[src/rtl/fp16_div_ctrl.sv]
// FP16 divide control/format stage: unpacks operands, bypasses special cases, sequences the
// external mantissa divider and packs the quotient. Define FDIV_FLAGS_EN to build exception flags.
module fp16_div_ctrl (
    input  logic        clk_i,
    input  logic        rst_ni,
    input  logic        start_i,
    input  logic [15:0] a_i,
    input  logic [15:0] b_i,
    output logic        busy_o,
    output logic        valid_o,
    output logic [15:0] result_o,
    output logic [3:0]  flags_o,
    output logic        div_st_o,
    output logic [9:0]  div_f1_o,
    output logic [9:0]  div_f2_o,
    input  logic        div_done_i,
    input  logic [10:0] div_f_i
);

    typedef enum logic [2:0] {
        S_IDLE, S_LAUNCH, S_WAIT, S_RELEASE, S_PACK, S_OUT
    } state_t;

    state_t      state_q;
    logic        busy_q, valid_q, div_st_q, sign_q;
    logic [15:0] result_q;
    logic [9:0]  div_f1_q, div_f2_q;
    logic [4:0]  ea_q, eb_q;
    logic [10:0] quot_q;

    logic [4:0]  ea_d, eb_d;
    logic [9:0]  fa_d, fb_d;
    logic        sign_d;
    logic        nan_a_d, nan_b_d, inf_a_d, inf_b_d, zero_a_d, zero_b_d;
    logic        invalid_d, special_d;
    logic [15:0] spec_res_d;

    assign ea_d     = a_i[14:10];
    assign eb_d     = b_i[14:10];
    assign fa_d     = a_i[9:0];
    assign fb_d     = b_i[9:0];
    assign sign_d   = a_i[15] ^ b_i[15];
    assign nan_a_d  = (ea_d == 5'd31) && (fa_d != 10'd0);
    assign nan_b_d  = (eb_d == 5'd31) && (fb_d != 10'd0);
    assign inf_a_d  = (ea_d == 5'd31) && (fa_d == 10'd0);
    assign inf_b_d  = (eb_d == 5'd31) && (fb_d == 10'd0);
    // Subnormals are flushed: any zero exponent counts as zero.
    assign zero_a_d = (ea_d == 5'd0);
    assign zero_b_d = (eb_d == 5'd0);
    assign invalid_d = nan_a_d || nan_b_d || (zero_a_d && zero_b_d) || (inf_a_d && inf_b_d);

    always_comb begin
        special_d  = 1'b1;
        spec_res_d = 16'h7E00;
        if (invalid_d) begin
            spec_res_d = 16'h7E00;
        end else if (inf_a_d || zero_b_d) begin
            spec_res_d = {sign_d, 15'h7C00};
        end else if (zero_a_d || inf_b_d) begin
            spec_res_d = {sign_d, 15'h0000};
        end else begin
            special_d = 1'b0;
        end
    end

    logic signed [6:0] e_raw_d, e_d;
    logic [9:0]        mant_d;
    logic              ovf_d, unf_d;
    logic [15:0]       pack_res_d;

    assign e_raw_d = $signed({2'b00, ea_q}) - $signed({2'b00, eb_q}) + 7'sd15;
    // Quotient below 1.0 needs one left shift of the mantissa and a matching exponent decrement.
    assign e_d     = quot_q[10] ? e_raw_d : e_raw_d - 7'sd1;
    assign mant_d  = quot_q[10] ? quot_q[9:0] : {quot_q[8:0], 1'b0};
    assign ovf_d   = (e_d >= 7'sd31);
    assign unf_d   = (e_d <= 7'sd0);
    assign pack_res_d = ovf_d ? {sign_q, 15'h7C00} :
                        unf_d ? {sign_q, 15'h0000} :
                                {sign_q, e_d[4:0], mant_d};

    always_ff @(posedge clk_i or negedge rst_ni) begin
        if (!rst_ni) begin
            state_q  <= S_IDLE;
            busy_q   <= 1'b0;
            valid_q  <= 1'b0;
            div_st_q <= 1'b0;
            result_q <= 16'h0000;
            div_f1_q <= 10'd0;
            div_f2_q <= 10'd0;
            sign_q   <= 1'b0;
            ea_q     <= 5'd0;
            eb_q     <= 5'd0;
            quot_q   <= 11'd0;
        end else begin
            case (state_q)
                S_IDLE: begin
                    valid_q <= 1'b0;
                    if (start_i) begin
                        sign_q <= sign_d;
                        ea_q   <= ea_d;
                        eb_q   <= eb_d;
                        busy_q <= 1'b1;
                        if (special_d) begin
                            result_q <= spec_res_d;
                            valid_q  <= 1'b1;
                            state_q  <= S_OUT;
                        end else begin
                            div_f1_q <= fa_d;
                            div_f2_q <= fb_d;
                            div_st_q <= 1'b1;
                            state_q  <= S_LAUNCH;
                        end
                    end
                end
                S_LAUNCH: begin
                    div_st_q <= 1'b0;
                    state_q  <= S_WAIT;
                end
                S_WAIT: begin
                    if (div_done_i) begin
                        div_st_q <= 1'b1;
                        state_q  <= S_RELEASE;
                    end
                end
                S_RELEASE: begin
                    div_st_q <= 1'b0;
                    quot_q   <= div_f_i;
                    state_q  <= S_PACK;
                end
                S_PACK: begin
                    result_q <= pack_res_d;
                    valid_q  <= 1'b1;
                    state_q  <= S_OUT;
                end
                S_OUT: begin
                    valid_q <= 1'b0;
                    busy_q  <= 1'b0;
                    state_q <= S_IDLE;
                end
                default: begin
                    state_q <= S_IDLE;
                end
            endcase
        end
    end

`ifdef FDIV_FLAGS_EN
    logic [3:0] flags_q;
    logic       dbz_d;

    assign dbz_d = !invalid_d && !inf_a_d && zero_b_d;

    always_ff @(posedge clk_i or negedge rst_ni) begin
        if (!rst_ni) begin
            flags_q <= 4'b0000;
        end else if (state_q == S_IDLE && start_i && special_d) begin
            flags_q <= {invalid_d, dbz_d, 2'b00};
        end else if (state_q == S_PACK) begin
            flags_q <= {2'b00, ovf_d, unf_d};
        end
    end

    assign flags_o = flags_q;
`else
    assign flags_o = 4'b0000;
`endif

    assign busy_o   = busy_q;
    assign valid_o  = valid_q;
    assign result_o = result_q;
    assign div_st_o = div_st_q;
    assign div_f1_o = div_f1_q;
    assign div_f2_o = div_f2_q;

endmodule

[config.mk]
export PLATFORM = asap7
export DESIGN_NAME = fp16_div_ctrl
export DESIGN_NICKNAME = d
export VERILOG_FILES = /design/src/rtl/fp16_div_ctrl.sv
export SDC_FILE = /design/constraint.sdc
export NUM_CORES = 1
export LEC_CHECK = 0
export ABC_CLOCK_PERIOD_IN_PS = 670
export CORE_ASPECT_RATIO = 2
export CORE_MARGIN = 1.5
export CORE_UTILIZATION = 35
export CORNER = TC
export DETAILED_ROUTE_END_ITERATION = 7
export DONT_BUFFER_PORTS = 1
export GPL_TIMING_DRIVEN = 0
export HOLD_SLACK_MARGIN = 12.0
export PLACE_DENSITY = 0.61
export SYNTH_ARGS = -nofsm -noshare
export SYNTH_HDL_FRONTEND = slang
export SYNTH_SLANG_ARGS = --single-unit
[constraint.sdc]
# times in ps, capacitances in fF
create_clock -name clk_i -period 670 [get_ports clk_i]
set_clock_uncertainty 5 [all_clocks]
set_input_delay 33.5 -clock clk_i [delete_from_list [all_inputs] [get_ports clk_i]]
set_output_delay 33.5 -clock clk_i [all_outputs]
set_load 0.5 [all_outputs]
[asap7_excerpts/config.mk]
# From asap7/config.mk (excerpt)
# A value set with ?= is a default, which the design's own settings replace.
export DONT_USE_CELLS          = *x1p*_ASAP7* *xp*_ASAP7*
export DONT_USE_CELLS          += SDF* ICG*
export IO_PLACER_H             ?= M4
export IO_PLACER_V             ?= M5
export PLACE_DENSITY ?= 0.60
export MIN_ROUTING_LAYER       ?= M2
export MIN_CLK_ROUTING_LAYER   ?= M4
export MAX_ROUTING_LAYER       ?= M7
[asap7_excerpts/tech.lef]
# From asap7/lef/asap7_tech_1x_201209.lef (excerpt)
LAYER M2
  TYPE ROUTING ;
  DIRECTION HORIZONTAL ;
  WIDTH 0.018 ;
  PITCH 0.045 0.036 ;
END M2
LAYER M3
  TYPE ROUTING ;
  DIRECTION VERTICAL ;
  PITCH 0.036 ;
  WIDTH 0.018 ;
END M3
LAYER M4
  TYPE ROUTING ;
  DIRECTION HORIZONTAL ;
  PITCH 0.048 ;
  WIDTH 0.024 ;
END M4
LAYER M5
  TYPE ROUTING ;
  DIRECTION VERTICAL ;
  PITCH 0.048 ;
  WIDTH 0.024 ;
END M5
LAYER M6
  TYPE ROUTING ;
  DIRECTION HORIZONTAL ;
  PITCH 0.064 ;
  WIDTH 0.032 ;
END M6
LAYER M7
  TYPE ROUTING ;
  DIRECTION VERTICAL ;
  PITCH 0.064 ;
  WIDTH 0.032 ;
  TYPE ROUTING ;
  DIRECTION VERTICAL ;
END M7
# From asap7/lef/asap7sc7p5t_28_R_1x_220121a.lef (excerpt)
SITE asap7sc7p5t
  CLASS CORE ;
  SIZE 0.054 BY 0.270 ;
END asap7sc7p5t
[asap7_excerpts/setRC.tcl]
# From asap7/setRC.tcl (excerpt)
# kohm/um and fF/um, for estimates until the routed wires are extracted.
set_layer_rc -layer M2 -resistance 4.62311E-02 -capacitance 1.84542E-01
set_layer_rc -layer M3 -resistance 3.63251E-02 -capacitance 1.53955E-01
set_layer_rc -layer M4 -resistance 2.03083E-02 -capacitance 1.89434E-01
set_layer_rc -layer M5 -resistance 1.93005E-02 -capacitance 1.71593E-01
set_layer_rc -layer M6 -resistance 1.18619E-02 -capacitance 1.76146E-01
set_layer_rc -layer M7 -resistance 1.25311E-02 -capacitance 1.47030E-01
set_wire_rc -signal -resistance 3.23151E-02 -capacitance 1.73323E-01
set_wire_rc -clock -resistance 5.13971E-02 -capacitance 1.44549E-01
[asap7_excerpts/cells.lib]
/* Excerpt of the cell library that the flow read, with its values unchanged. It holds, for a
   selection of cell families, the type with the most total area after synthesis of run 1. It also
   covers part of the worst setup path after synthesis of run 1. Delay tables are given for some
   arcs of that path. Units and nominal conditions, the same in each file, are given once. Other
   cells, attributes and tables are omitted. */
/* asap7/lib/NLDM/asap7sc7p5t_AO_RVT_TT_nldm_211120.lib.gz */
library (asap7sc7p5t_AO_RVT_TT_nldm_211120) {
  delay_model : table_lookup;
  capacitive_load_unit (1,ff);
  leakage_power_unit : "1pW";
  time_unit : "1ps";
  voltage_unit : "1V";
  input_threshold_pct_fall : 50;
  input_threshold_pct_rise : 50;
  nom_temperature : 25;
  nom_voltage : 0.7;
  output_threshold_pct_fall : 50;
  output_threshold_pct_rise : 50;
  slew_lower_threshold_pct_fall : 10;
  slew_lower_threshold_pct_rise : 10;
  slew_upper_threshold_pct_fall : 90;
  slew_upper_threshold_pct_rise : 90;
  operating_conditions (PVT_0P7V_25C) {
    process : 1;
    temperature : 25;
    voltage : 0.7;
  }
  cell (AO21x1_ASAP7_75t_R) {
    area : 0.08748;
    leakage_power () {
      value : 121.333;
    }
    pin (Y) {
      direction : output;
      function : "(A1 * A2) + (B)";
      max_capacitance : 46.08;
    }
    pin (A1) {
      direction : input;
      capacitance : 0.556025;
      rise_capacitance : 0.556025;
      fall_capacitance : 0.547479;
    }
    pin (A2) {
      direction : input;
      capacitance : 0.57002;
      rise_capacitance : 0.57002;
      fall_capacitance : 0.56961;
    }
    pin (B) {
      direction : input;
      capacitance : 0.570737;
      rise_capacitance : 0.56451;
      fall_capacitance : 0.570737;
    }
  }
}
/* asap7/lib/NLDM/asap7sc7p5t_INVBUF_RVT_TT_nldm_220122.lib.gz */
library (asap7sc7p5t_INVBUF_RVT_TT_nldm_211120) {
  lu_table_template (delay_template_7x7_x1) {
    variable_1 : input_net_transition;
    variable_2 : total_output_net_capacitance;
  }
  cell (INVx1_ASAP7_75t_R) {
    area : 0.04374;
    leakage_power () {
      value : 51.1588;
    }
    pin (Y) {
      direction : output;
      function : "!A";
      max_capacitance : 46.08;
      timing () {
        related_pin : "A";
        timing_sense : negative_unate;
        timing_type : combinational;
        cell_rise (delay_template_7x7_x1) {
          index_1 ("5, 10, 20, 40, 80, 160, 320");
          index_2 ("0.72, 1.44, 2.88, 5.76, 11.52, 23.04, 46.08");
          values ( \
            "6.90715, 9.84125, 15.5755, 26.9756, 49.6911, 95.0852, 185.841", \
            "8.69936, 11.6159, 17.3129, 28.738, 51.4415, 96.774, 187.526", \
            "11.5932, 15.2686, 21.1646, 32.4575, 55.0418, 100.506, 191.151", \
            "15.6899, 20.6986, 28.2361, 39.9619, 62.513, 107.798, 198.791", \
            "21.0838, 28.1233, 38.7407, 54.3196, 77.9532, 123.03, 213.516", \
            "28.5652, 38.3047, 53.061, 74.7708, 106.1, 154.007, 243.749", \
            "38.8422, 52.0426, 72.259, 102.852, 146.785, 210.057, 305.864" \
          );
        }
      }
    }
    pin (A) {
      direction : input;
      capacitance : 0.619928;
      rise_capacitance : 0.619928;
      fall_capacitance : 0.619647;
    }
  }
}
/* asap7/lib/NLDM/asap7sc7p5t_SEQ_RVT_TT_nldm_220123.lib */
library (asap7sc7p5t_SEQ_RVT_TT_nldm_220123) {
  cell (DFFASRHQNx1_ASAP7_75t_R) {
    area : 0.37908;
    leakage_power () {
      value : 288.555;
    }
    pin (QN) {
      direction : output;
      function : "IQN";
      max_capacitance : 46.08;
    }
    pin (CLK) {
      direction : input;
      capacitance : 0.462899;
      rise_capacitance : 0.462899;
      fall_capacitance : 0.461096;
    }
    pin (D) {
      direction : input;
      capacitance : 0.561679;
      rise_capacitance : 0.561679;
      fall_capacitance : 0.558755;
    }
    pin (RESETN) {
      direction : input;
      capacitance : 0.73979;
      rise_capacitance : 0.73979;
      fall_capacitance : 0.737324;
    }
    pin (SETN) {
      direction : input;
      capacitance : 1.07945;
      rise_capacitance : 1.07724;
      fall_capacitance : 1.07945;
    }
    ff (IQN,IQNN) {
      clear : "!SETN";
      clocked_on : "CLK";
      next_state : "!D";
      preset : "!RESETN";
    }
  }
}
/* asap7/lib/NLDM/asap7sc7p5t_SIMPLE_RVT_TT_nldm_211120.lib.gz */
library (asap7sc7p5t_SIMPLE_RVT_TT_nldm_211120) {
  lu_table_template (delay_template_7x7_x1) {
    variable_1 : input_net_transition;
    variable_2 : total_output_net_capacitance;
  }
  cell (AND2x2_ASAP7_75t_R) {
    area : 0.08748;
    leakage_power () {
      value : 149.786;
    }
    pin (Y) {
      direction : output;
      function : "(A * B)";
      max_capacitance : 92.16;
      timing () {
        related_pin : "A";
        timing_sense : positive_unate;
        timing_type : combinational;
        cell_fall (delay_template_7x7_x1) {
          index_1 ("5, 10, 20, 40, 80, 160, 320");
          index_2 ("1.44, 2.88, 5.76, 11.52, 23.04, 46.08, 92.16");
          values ( \
            "19.9919, 23.1239, 28.4419, 38.1415, 57.0317, 94.551, 169.473", \
            "21.725, 24.9537, 30.1952, 40.002, 58.8645, 96.4032, 171.287", \
            "25.4196, 28.5315, 33.8085, 43.554, 62.4467, 99.9708, 174.893", \
            "32.0602, 35.2617, 40.5906, 50.3558, 69.2527, 106.786, 181.715", \
            "42.0096, 45.4473, 51.0381, 60.9304, 79.8153, 117.313, 192.227", \
            "56.0245, 59.8294, 65.762, 75.786, 94.7709, 132.358, 207.182", \
            "75.3548, 79.7091, 86.2756, 96.7841, 115.751, 153.2, 228.1" \
          );
        }
      }
    }
    pin (A) {
      direction : input;
      capacitance : 0.483326;
      rise_capacitance : 0.483326;
      fall_capacitance : 0.470103;
    }
    pin (B) {
      direction : input;
      capacitance : 0.526322;
      rise_capacitance : 0.526025;
      fall_capacitance : 0.526322;
    }
  }
  cell (NOR2x1_ASAP7_75t_R) {
    area : 0.08748;
    leakage_power () {
      value : 82.0628;
    }
    pin (Y) {
      direction : output;
      function : "(!A * !B)";
      max_capacitance : 46.08;
    }
    pin (A) {
      direction : input;
      capacitance : 1.00136;
      rise_capacitance : 0.963743;
      fall_capacitance : 1.00136;
    }
    pin (B) {
      direction : input;
      capacitance : 1.01718;
      rise_capacitance : 1.01718;
      fall_capacitance : 1.01471;
    }
  }
  cell (NOR3x1_ASAP7_75t_R) {
    area : 0.16038;
    pin (Y) {
      direction : output;
      function : "(!A * !B * !C)";
      max_capacitance : 46.08;
      timing () {
        related_pin : "C";
        timing_sense : negative_unate;
        timing_type : combinational;
        cell_rise (delay_template_7x7_x1) {
          index_1 ("5, 10, 20, 40, 80, 160, 320");
          index_2 ("0.72, 1.44, 2.88, 5.76, 11.52, 23.04, 46.08");
          values ( \
            "12.0321, 14.9202, 20.6412, 31.9826, 54.6445, 99.9219, 190.471", \
            "13.4877, 16.3987, 22.1315, 33.496, 56.1816, 101.453, 191.986", \
            "15.7965, 18.8082, 24.5645, 35.9626, 58.6517, 103.944, 194.475", \
            "18.843, 22.2497, 28.55, 40.202, 62.868, 108.166, 198.748", \
            "22.5935, 26.7052, 34.0624, 47.1156, 70.664, 116.181, 206.668", \
            "26.2197, 31.7425, 41.047, 56.7004, 83.5172, 131.497, 222.119", \
            "27.927, 35.6728, 48.6768, 69.0319, 101.833, 156.705, 252.685" \
          );
        }
      }
    }
    pin (A) {
      direction : input;
      capacitance : 1.31584;
      rise_capacitance : 1.31584;
      fall_capacitance : 1.31276;
    }
    pin (B) {
      direction : input;
      capacitance : 1.27821;
      rise_capacitance : 1.22697;
      fall_capacitance : 1.27821;
    }
    pin (C) {
      direction : input;
      capacitance : 1.2352;
      rise_capacitance : 1.17855;
      fall_capacitance : 1.2352;
    }
  }
}
The excerpt's cells in the synthesized netlist of run 1 --
Instances and area:
- DFFASRHQNx1 | number 64, total area 24.261 um^2
- AO21x1 | number 62, total area 5.424 um^2
- NOR2x1 | number 50, total area 4.374 um^2
- INVx1 | number 55, total area 2.406 um^2
- AND2x2 | number 16, total area 1.400 um^2
- NOR3x1 | number 1, total area 0.160 um^2
- other types (27) | number 115, total area 12.758 um^2
- all cells | number 363, total area 50.782 um^2

Cell delays on the worst setup path before layout of run 1 --
Ideal clock, no wire load.
Launch: path type register to register, launch clock arrival 0.0 ps
Arc by arc:
- DFFASRHQNx1 | timing arc CLK to QN, edges rise to fall, slew at the input 0.0 ps, fanout 3, output load 2.59 fF, cell delay 63.6 ps, arrival at the output 63.6 ps
- INVx1 | timing arc A to Y, edges fall to rise, slew at the input 36.0 ps, fanout 2, output load 1.06 fF, cell delay 17.1 ps, arrival at the output 80.7 ps
- OR2x2 | timing arc B to Y, edges rise to rise, slew at the input 19.3 ps, fanout 1, output load 1.49 fF, cell delay 22.8 ps, arrival at the output 103.6 ps
- FAx1 | timing arc CI to SN, edges rise to rise, slew at the input 12.1 ps, fanout 5, output load 3.87 fF, cell delay 92.4 ps, arrival at the output 195.9 ps
- AND3x1 | timing arc B to Y, edges rise to rise, slew at the input 115.0 ps, fanout 2, output load 1.57 fF, cell delay 44.2 ps, arrival at the output 240.1 ps
- NOR2x1 | timing arc B to Y, edges rise to fall, slew at the input 22.0 ps, fanout 4, output load 3.20 fF, cell delay 21.5 ps, arrival at the output 261.6 ps
- NOR3x1 | timing arc C to Y, edges fall to rise, slew at the input 28.0 ps, fanout 3, output load 2.54 fF, cell delay 24.7 ps, arrival at the output 286.4 ps
- XNOR2x2 | timing arc B to Y, edges rise to fall, slew at the input 32.0 ps, fanout 3, output load 2.06 fF, cell delay 42.1 ps, arrival at the output 328.5 ps
- AND2x2 | timing arc A to Y, edges fall to fall, slew at the input 14.2 ps, fanout 1, output load 0.55 fF, cell delay 21.3 ps, arrival at the output 349.8 ps
- OR4x1 | timing arc C to Y, edges fall to fall, slew at the input 7.2 ps, fanout 1, output load 1.20 fF, cell delay 39.2 ps, arrival at the output 389.0 ps
- BUFx6f | timing arc A to Y, edges fall to fall, slew at the input 17.8 ps, fanout 10, output load 10.02 fF, cell delay 25.5 ps, arrival at the output 414.5 ps
- OAI22x1 | timing arc B1 to Y, edges fall to rise, slew at the input 16.1 ps, fanout 1, output load 0.56 fF, cell delay 14.4 ps, arrival at the output 428.9 ps
At the end point: arrival time 428.9 ps, required time 636.4 ps, path slack 207.6 ps

==> results of run 1 <==
power by group:
part	switching [mW]	total [mW]	internal [mW]	leakage [nW]
logic	0.210	0.450	0.240	31.8
clock network	0.0421	0.0871	0.0450	2.30
registers	0.0431	0.227	0.184	10.9
layout make-up:
type | instances | area share
repair buffers | 134 | 0.144
multi-input cells | 222 | 0.325
clock buffers | 13 | 0.0228
flip-flops and latches | 64 | 0.351
tie cells | 68 | 0.0430
well taps | 124 | 0.0523
plain buffers | 19 | 0.0213
clock inverters | 3 | 0.00380
inverters | 56 | 0.0361
cell usage after synthesis:
| cell | n |
|---|---|
| NOR3x1 | 1 |
| OR3x1 | 7 |
| AOI22x1 | 5 |
| OAI21x1 | 3 |
| AO21x1 | 62 |
| OR5x1 | 2 |
| DFFASRHQNx1 | 64 |
| OA21x2 | 10 |
| OA222x2 | 1 |
| OR3x2 | 1 |
| AND4x1 | 3 |
| NAND2x1 | 9 |
| AND3x1 | 7 |
| OR4x1 | 7 |
| MAJx2 | 4 |
| TIELOx1 | 1 |
| NOR2x1 | 50 |
| OAI22x1 | 9 |
| BUFx2 | 17 |
| XOR2x2 | 6 |
| OA211x2 | 2 |
| TIEHIx1 | 1 |
| AND5x1 | 2 |
| FAx1 | 2 |
| XNOR2x1 | 1 |
| BUFx3 | 1 |
| BUFx6f | 1 |
| INVx4 | 1 |
| OA22x2 | 1 |
| XNOR2x2 | 7 |
| OR2x2 | 4 |
| AND2x2 | 16 |
| INVx1 | 55 |
state kept, by name, summed over array words and instances, names as in the netlist:
register  count
div_st_o      1
valid_o       1
busy_o        1
state_q       3
result_o     16
sign_q        1
div_f1_o     10
ea_q          5
div_f2_o     10
eb_q          5
quot_q       11
cell families after synthesis:
logic type,Yosys count,share of synthesized area
adders and majority gates,6,0.0184
buffers and inverters,75,0.0781
DFF,64,0.478
and+or+nand+nor,109,0.195
AOI/OAI and AO/OA,93,0.185
xor gates and xnor gates,14,0.0445
other,2,0.00172
worst max-delay path, delay by kind of cell, from the launching register on:
family / cells / cell delay, ps
buffers and inverters: 2 / 44
and+or+nand+nor: 6 / 183
AOI/OAI and AO/OA: 2 / 55
adders and majority gates: 1 / 107
DFF: 1 / 72
routing by layer:
metal | vias up | share of wire | global-route usage
M3 | 165 | 0.55 | 0.141
M4 | 61 | 0.074 | 0.0221
M6 | 0 | 0 | 0
M2 | 2041 | 0.32 | 0.110
M7 | - | 0 | 0
M5 | 0 | 0.055 | 0.0298
M1 | 1530 | - | -
how the worst max path moves through the flow:
stage / from / endpoint / slack [ps] / cells after the start
floorplan: ea_q[0] / result_o[0] / 208 / 11
global route: ea_q[0] / result_o[2] / 161 / 11
detailed placement: ea_q[0] / result_o[3] / 176 / 11
CTS: ea_q[0] / result_o[3] / 178 / 11
global placement: ea_q[0] / result_o[3] / 179 / 11
finish: ea_q[0] / result_o[2] / 178 / 11
metrics by stage:
stage | instance area (sq um) | power (mW) | utilization
5_1_grt | 69.1 | 0.798 | 0.487
3_5_place_dp | 57.3 | 0.625 | 0.404
4_1_cts | 67.7 | 0.768 | 0.477
6_report | 69.1 | 0.764 | 0.487
2_1_floorplan | 53.7 | 0.586 | -
3_3_place_gp | 57.3 | 0.620 | 0.404
==> flow_metrics.tcl, run 1 <==
set metrics [dict create \
    worstPathRequired_ps 708 \
    worstPathCellList "INVx1 -> OR2x2 -> FAx1 -> AND3x1 -> NOR2x1 -> NOR3x1 -> OA211x2 -> AND2x2 -> OR4x1 -> BUFx6f -> OAI22x1" \
    leakage_nw 45.0 \
    ys_seq_area_frac 0.478 \
    fin_crit_sh 0.735 \
    drive_above_1_share 0.383 \
    dr.pass1.iters 4 \
    holdPathStages 4 \
    num_antenna_cells 0 \
    core_area_sq_um 142 \
    cts_tree "done" \
    hold_path_class "input port to flip-flop" \
    finalSetupViolations 0 \
    ir_drop_mv 2.63 \
    grt_max_degree 65 \
    gp_congestion 0.498 \
    syn_area_per_cell_sq_um 0.140 \
    drc 0 \
    pre_cts_ws_ps 176 \
    die-width_um 11.5 \
    clk_transition_reported_paths_ps 22 \
    num_rows 62 \
    ctsHoldBuffers 115 \
    io_pins 90 \
    synth_top_cell_area_share 0.478 \
    hold_end "quot_q[9]" \
    cts-root-buf "BUFx4" \
    crit_slowest_cell "FAx1" \
    worstMarginPinSlew_ps 133 \
    r2r_end "result_o[2]" \
    worst-path-max-fanout 10 \
    drtAntennaViolNets 0 \
    fin_crit_ps 492 \
    grt-ovfl-total 0 \
    routed-wl-m3_um 643 \
    final_cells 703 \
    drt-vias-per-instance 5.40 \
    initial_core_util 0.358 \
    gr-usage-all-layers 0.0627 \
    start_kind "flip-flop" \
    syn_area_sq_um 50.8 \
    dp.cells 553 \
    seq_area_sq_um 24.3 \
    fillCellCount 750 \
    dieArea_sq_um 231 \
    numPortBuffers 0 \
    hold_viol 0 \
    synth_area_leader_cell "DFFASRHQNx1" \
    ys_top_cells_by_area "DFFASRHQNx1 (48%), AO21x1 (11%), NOR2x1 (8.6%)" \
    die_y_um 20.0 \
    first_iter_violations 52 \
    cts_htree_levels 3 \
    clock.fmax_mhz 2030 \
    hpwl_um 865 \
    reg2reg_from "ea_q[0]" \
    multi_input_area_sq_um 22.5 \
    grt_pass1_wl_um 1850 \
    min_from "div_f_i[9]" \
    syn2layout_area_growth_pct 36.1 \
    totalWireLength_um 1170 \
    grt_pass1_vias 3765 \
    final_common_cell "BUFx2" \
    crit_path_end_kind "flip-flop" \
    setup_tns_ps 0 \
    dr_wl_m4_um 87 \
    slew_viol_final 0 \
    cts_buffers 9 \
    synth_cell_types 33 \
    postCtsSetupRepairBufs 0 \
    fin_ws_ps 178 \
    fin_nets 623 \
    wl_per_cell_um 1.67 \
    cts_buffer_depth 2 \
    final_cell_mix "BUFx2 (150), DFFASRHQNx1 (64), TIEHIx1 (64)" \
    power_density_nw_per_um2 11100 \
    rsz0062_at_grt "false" \
    clock-sinks 64 \
    slew_headroom 0.585 \
    arrival_ps 530 \
    status "finished clean" \
    rr_worst_depth 11 \
    clk_latency_ps 63 \
    max_cap_violations 0 \
    slowest_delay_ps 107 \
    ys_warn_count 1 \
    m2Wirelength_um 378 \
    num_vias 3797 \
    syn_inst 363 \
    holdWs_ps 16.6 \
    r2r_setup_slack_ps 178 \
    crit_type "flip-flop to flip-flop" \
    synth-seq-cells 64 \
]
(Power assumes the default switching activity.)
==> run 2: changes to the inputs <==
Settings changed: ABC_CLOCK_PERIOD_IN_PS 670 to 460.
Clock period 670 ps to 460 ps, I/O delays scaled along.
==> run 2 against run 1 <==
- clock power rose by 31%
- cell area grew 6.2%
- cell count increased by 8.1%
- critical endpoint is now result_o[11]
- flip-flop and latch count unchanged
- first-iteration DRC count grew 48%
- total power grew 52%
- global-route usage about the same
- largest power group unchanged
- sequential power increased by 45%
==> flow_metrics.tcl, run 2 (synthesis gave the netlist of run 1 again) <==
set metrics [dict create \
    core_area_sq_um 142 \
    die-width_um 11.5 \
    holdWs_ps 16.5 \
    cts_buffers 9 \
    fin_nets 680 \
    holdPathStages 4 \
    totalWireLength_um 1230 \
    dr.pass1.iters 3 \
    dp.cells 553 \
    fillCellCount 742 \
    fin_crit_sh 0.989 \
    crit_type "flip-flop to flip-flop" \
    power_density_nw_per_um2 15800 \
    cts_buffer_depth 2 \
    status "finished clean" \
    grt_pass1_wl_um 1860 \
    cts-root-buf "BUFx4" \
    clk_latency_ps 64 \
    endpoint "result_o[11]" \
    clock.fmax_mhz 2200 \
    highest_layer "M5" \
    num_vias 4077 \
    rsz0062_at_grt "true" \
    cts_htree_levels 3 \
    gp_congestion 0.513 \
    syn2layout_area_growth_pct 44.6 \
    crit_path_end_kind "flip-flop" \
    io_pins 90 \
    fin_crit_ps 455 \
    clock-sinks 64 \
    initial_core_util 0.358 \
    worstPathRequired_ps 510 \
    drt-vias-per-instance 5.36 \
    fin_ws_ps 4.96 \
    wl_per_cell_um 1.62 \
    slew_headroom 0.489 \
    num_antenna_cells 0 \
    post-route-util 0.517 \
    reg2reg_from "ea_q[0]" \
    grt_max_degree 65 \
    num_rows 62 \
    largest_reg_flops 16 \
    r2r_setup_slack_ps 5 \
    pre_cts_ws_ps -38.9 \
    drtAntennaViolNets 0 \
    ir_drop_mv 4.17 \
    max_cap_violations 0 \
    dieArea_sq_um 231 \
    grt_pass1_vias 3835 \
    multi_input_area_sq_um 22.5 \
    hold_path_class "input port to flip-flop" \
    cts_tree "done" \
    rr_worst_depth 13 \
    hold_viol 0 \
    final_cells 760 \
    slew_viol_final 0 \
    clk_transition_reported_paths_ps 24 \
    first_iter_violations 77 \
    numPortBuffers 0 \
    startpoint "ea_q[0]" \
    die_y_um 20.0 \
    start_kind "flip-flop" \
    routed-wl-m3_um 695 \
    final_cell_mix "BUFx2 (193), DFFASRHQNx1 (64), TIEHIx1 (64)" \
    leakage_nw 49.0 \
    worst-path-max-fanout 4 \
    drive_above_1_share 0.440 \
    gr-usage-all-layers 0.0627 \
    seq_area_sq_um 24.3 \
    dr_wl_m4_um 97 \
    m2Wirelength_um 383 \
    hpwl_um 862 \
    final_common_cell "BUFx2" \
    drc 0 \
    grt-ovfl-total 0 \
    worstMarginPinSlew_ps 164 \
    finalSetupViolations 0 \
    r2r_end "result_o[11]" \
    arrival_ps 505 \
]
-- run 2: stage by stage --
| step | power (mW) | TNS [ps] | cell area, sq um |
|---|---|---|---|
| finish | 1.16 | 0 | 73.4 |
| global route | 1.21 | -44.1 | 73.4 |
| CTS | 1.12 | 0 | 67.9 |
| floorplan | 0.853 | 0 | 53.7 |
| global placement | 0.902 | -327 | 57.3 |
| detailed placement | 0.909 | -448 | 57.3 |
-- run 2: final cells by class --
cell class / instances / share of cell area
Tap cell: 124 / 0.0493
Buffer: 19 / 0.0201
Clock buffer: 9 / 0.0125
Clock inverter: 7 / 0.0119
Tie cell: 68 / 0.0405
Multi-Input combinational cell: 222 / 0.306
Sequential cell: 64 / 0.330
Timing Repair Buffer: 191 / 0.195
Inverter: 56 / 0.0342
-- run 2: worst max-delay path: stages (launching register included) --
cell	delay (ps)
DFFASRHQNx1	63
INVx1	14
OR2x2	27
FAx1	32
MAJx2	35
MAJx2	23
XNOR2x2	39
INVx2	8
AO21x1	20
FAx1	67
OR3x1	39
OA21x2	25
OAI22x1	28
AOI22x1	21
-- run 2: timing repair --
item                       CTS  global route
cloned                       0             0
setup endpoints to repair   14            14
setup buffers                3            10
hold buffers               115            63
pin swaps                    1            14
hold endpoints to repair   112            32
-- run 2: worst min path at each step --
stage / start / to
2_1_floorplan: rst_ni / busy_o
3_5_place_dp: rst_ni / ea_q[3]
3_3_place_gp: rst_ni / ea_q[3]
6_report: start_i / div_st_o
5_1_grt: start_i / div_st_o
4_1_cts: b_i[2] / div_f2_o[2]
-- run 2: layer usage --
metal  GRT usage  vias up
M6             0        0
M1             -     1642
M7             0        -
M4        0.0214       55
M3         0.144      193
M2         0.111     2187
M5        0.0267        0
-- run 2: power by group --
| part | internal [mW] | leakage, nW | switching [mW] |
|---|---|---|---|
| sequential | 0.268 | 10.9 | 0.0603 |
| combinational | 0.394 | 36.3 | 0.323 |
| clock | 0.0438 | 1.88 | 0.0706 |
| total | 0.706 | 49.0 | 0.454 |
==> run 3: changes to the inputs <==
Settings changed: CORE_ASPECT_RATIO 2 to not set.
==> run 3 against run 2 <==
- setup slack improved by 2.8 ps
- via count grew 3.2%
- register-to-register slack better by 3 ps
- sequential power barely moved
- worst hold slack worse by 3.1 ps
- flip-flop and latch count unchanged
- clock power is 14% higher
- critical path depth rose by 1
- critical path type unchanged
- largest cell class unchanged
- combinational power decreased by 0.6%
==> flow_metrics.tcl, run 3 (synthesis gave the netlist of run 1 again) <==
set metrics [dict create \
    status "finished clean" \
    fin_nets 672 \
    drive_above_1_share 0.432 \
    wl_per_cell_um 1.77 \
    numPortBuffers 0 \
    grt_max_degree 65 \
    dieArea_sq_um 226 \
    syn2layout_area_growth_pct 41.2 \
    drc 0 \
    start_kind "flip-flop" \
    num_rows 44 \
    hold_path_class "input port to flip-flop" \
    grt-ovfl-total 0 \
    slew_viol_final 0 \
    cts_htree_levels 3 \
    fin_ws_ps 7.74 \
    grt_pass1_vias 3810 \
    cts_tree "done" \
    core_area_sq_um 142 \
    grt_pass1_wl_um 1850 \
    worstMarginPinSlew_ps 141 \
    first_iter_violations 96 \
    hold_viol 0 \
    fillCellCount 716 \
    multi_input_area_sq_um 22.5 \
    slew_headroom 0.559 \
    io_pins 90 \
    post-route-util 0.504 \
    die_y_um 15.0 \
    grt_util_m4 0.0258 \
    grtUsagem3 0.129 \
    num_vias 4208 \
    dr.pass1.iters 4 \
    gr-usage-all-layers 0.0645 \
    hpwl_um 817 \
    worst-path-max-fanout 4 \
    totalWireLength_um 1270 \
    fin_crit_sh 0.983 \
    use_m2 0.129 \
    pre_cts_ws_ps -41.5 \
    place_area_sq_um 56.2 \
    max_cap_violations 0 \
    crit_path_end_kind "flip-flop" \
    drt-vias-per-instance 5.88 \
    largest_reg_flops 16 \
    seq_area_sq_um 24.3 \
    fin_crit_ps 452 \
    final_common_cell "BUFx2" \
    cts-root-buf "BUFx4" \
    die-width_um 15.0 \
    clk_latency_ps 64 \
    cts_buffer_depth 2 \
    drtAntennaViolNets 0 \
    arrival_ps 502 \
    finalSetupViolations 0 \
    final_cell_mix "BUFx2 (192), DFFASRHQNx1 (64), TIEHIx1 (64)" \
    gp_congestion 0.521 \
    crit_type "flip-flop to flip-flop" \
    final_area_sq_um 71.7 \
    rsz0062_at_grt "true" \
    leakage_nw 48.6 \
    top_usage_layer "M3" \
    clk_transition_reported_paths_ps 22 \
    power_density_nw_per_um2 16400 \
    ir_drop_mv 4.26 \
    initial_core_util 0.357 \
    clock.fmax_mhz 2210 \
    worstPathRequired_ps 510 \
    num_antenna_cells 0 \
    clock-sinks 64 \
    cts_buffers 9 \
]
## run 3: worst paths after layout
check / endpoint / cells past startpoint / start / slack [ps]
max: result_o[10] / 14 / ea_q[0] / 8
min: sign_q / 5 / b_i[15] / 13
max reg2reg: result_o[10] / 14 / ea_q[0] / 8
min reg2reg: result_o[11] / 1 / result_o[11] / 52
max in group asynchronous: result_o[13] / 5 / rst_ni / 376
min in group asynchronous: div_f2_o[5] / 5 / rst_ni / 18
## run 3: cell type report
type | instances | area share
inverters | 56 | 0.0348
multi-input cells | 222 | 0.313
repair buffers | 183 | 0.190
clock inverters | 3 | 0.00366
clock buffers | 13 | 0.0220
flip-flops and latches | 64 | 0.338
tie cells | 68 | 0.0415
plain buffers | 19 | 0.0205
well taps | 88 | 0.0358
## run 3: per-stage QoR
step           setup TNS (ps)  hold WS, ps  instances  power, mW
2_1_floorplan               0        -3.16        429      0.853
3_3_place_gp             -467        -1.77        517      0.906
3_5_place_dp             -550        -1.83        517      0.912
4_1_cts                     0        -12.5        647       1.15
5_1_grt                 -15.2         12.0        716       1.22
6_report                    0         13.5        716       1.17
## run 3: repair_timing
action | in CTS | in global routing
hold buffers | 109 | 67
hold endpoints to repair | 111 | 39
endpoints found under the setup margin | 14 | 6
setup buffers | 5 | 2
pin swaps | 2 | 10
## run 3: worst max-delay path: stages, from the launching register on
cell	delay, ps
DFFASRHQNx1	66
INVx1	17
OR2x2	24
FAx1	23
MAJx2	35
MAJx2	26
XNOR2x2	32
INVx1	9
AO21x1	25
FAx1	52
BUFx3	25
OR3x1	27
OA21x2	25
OAI22x1	28
AOI22x1	22
## run 3: per-layer routing
metal | vias to the layer above | routed length, um
M1 | 1626 | -
M7 | - | 0
M3 | 255 | 635
M6 | 0 | 0
M4 | 77 | 113
M2 | 2250 | 436
M5 | 0 | 85
## run 3: where the power goes
| group | switching [mW] | leakage, nW | internal, mW |
|---|---|---|---|
| logic | 0.323 | 35.5 | 0.390 |
| registers | 0.0626 | 10.9 | 0.268 |
| clock network | 0.0638 | 2.30 | 0.0657 |
| total | 0.450 | 48.6 | 0.724 |
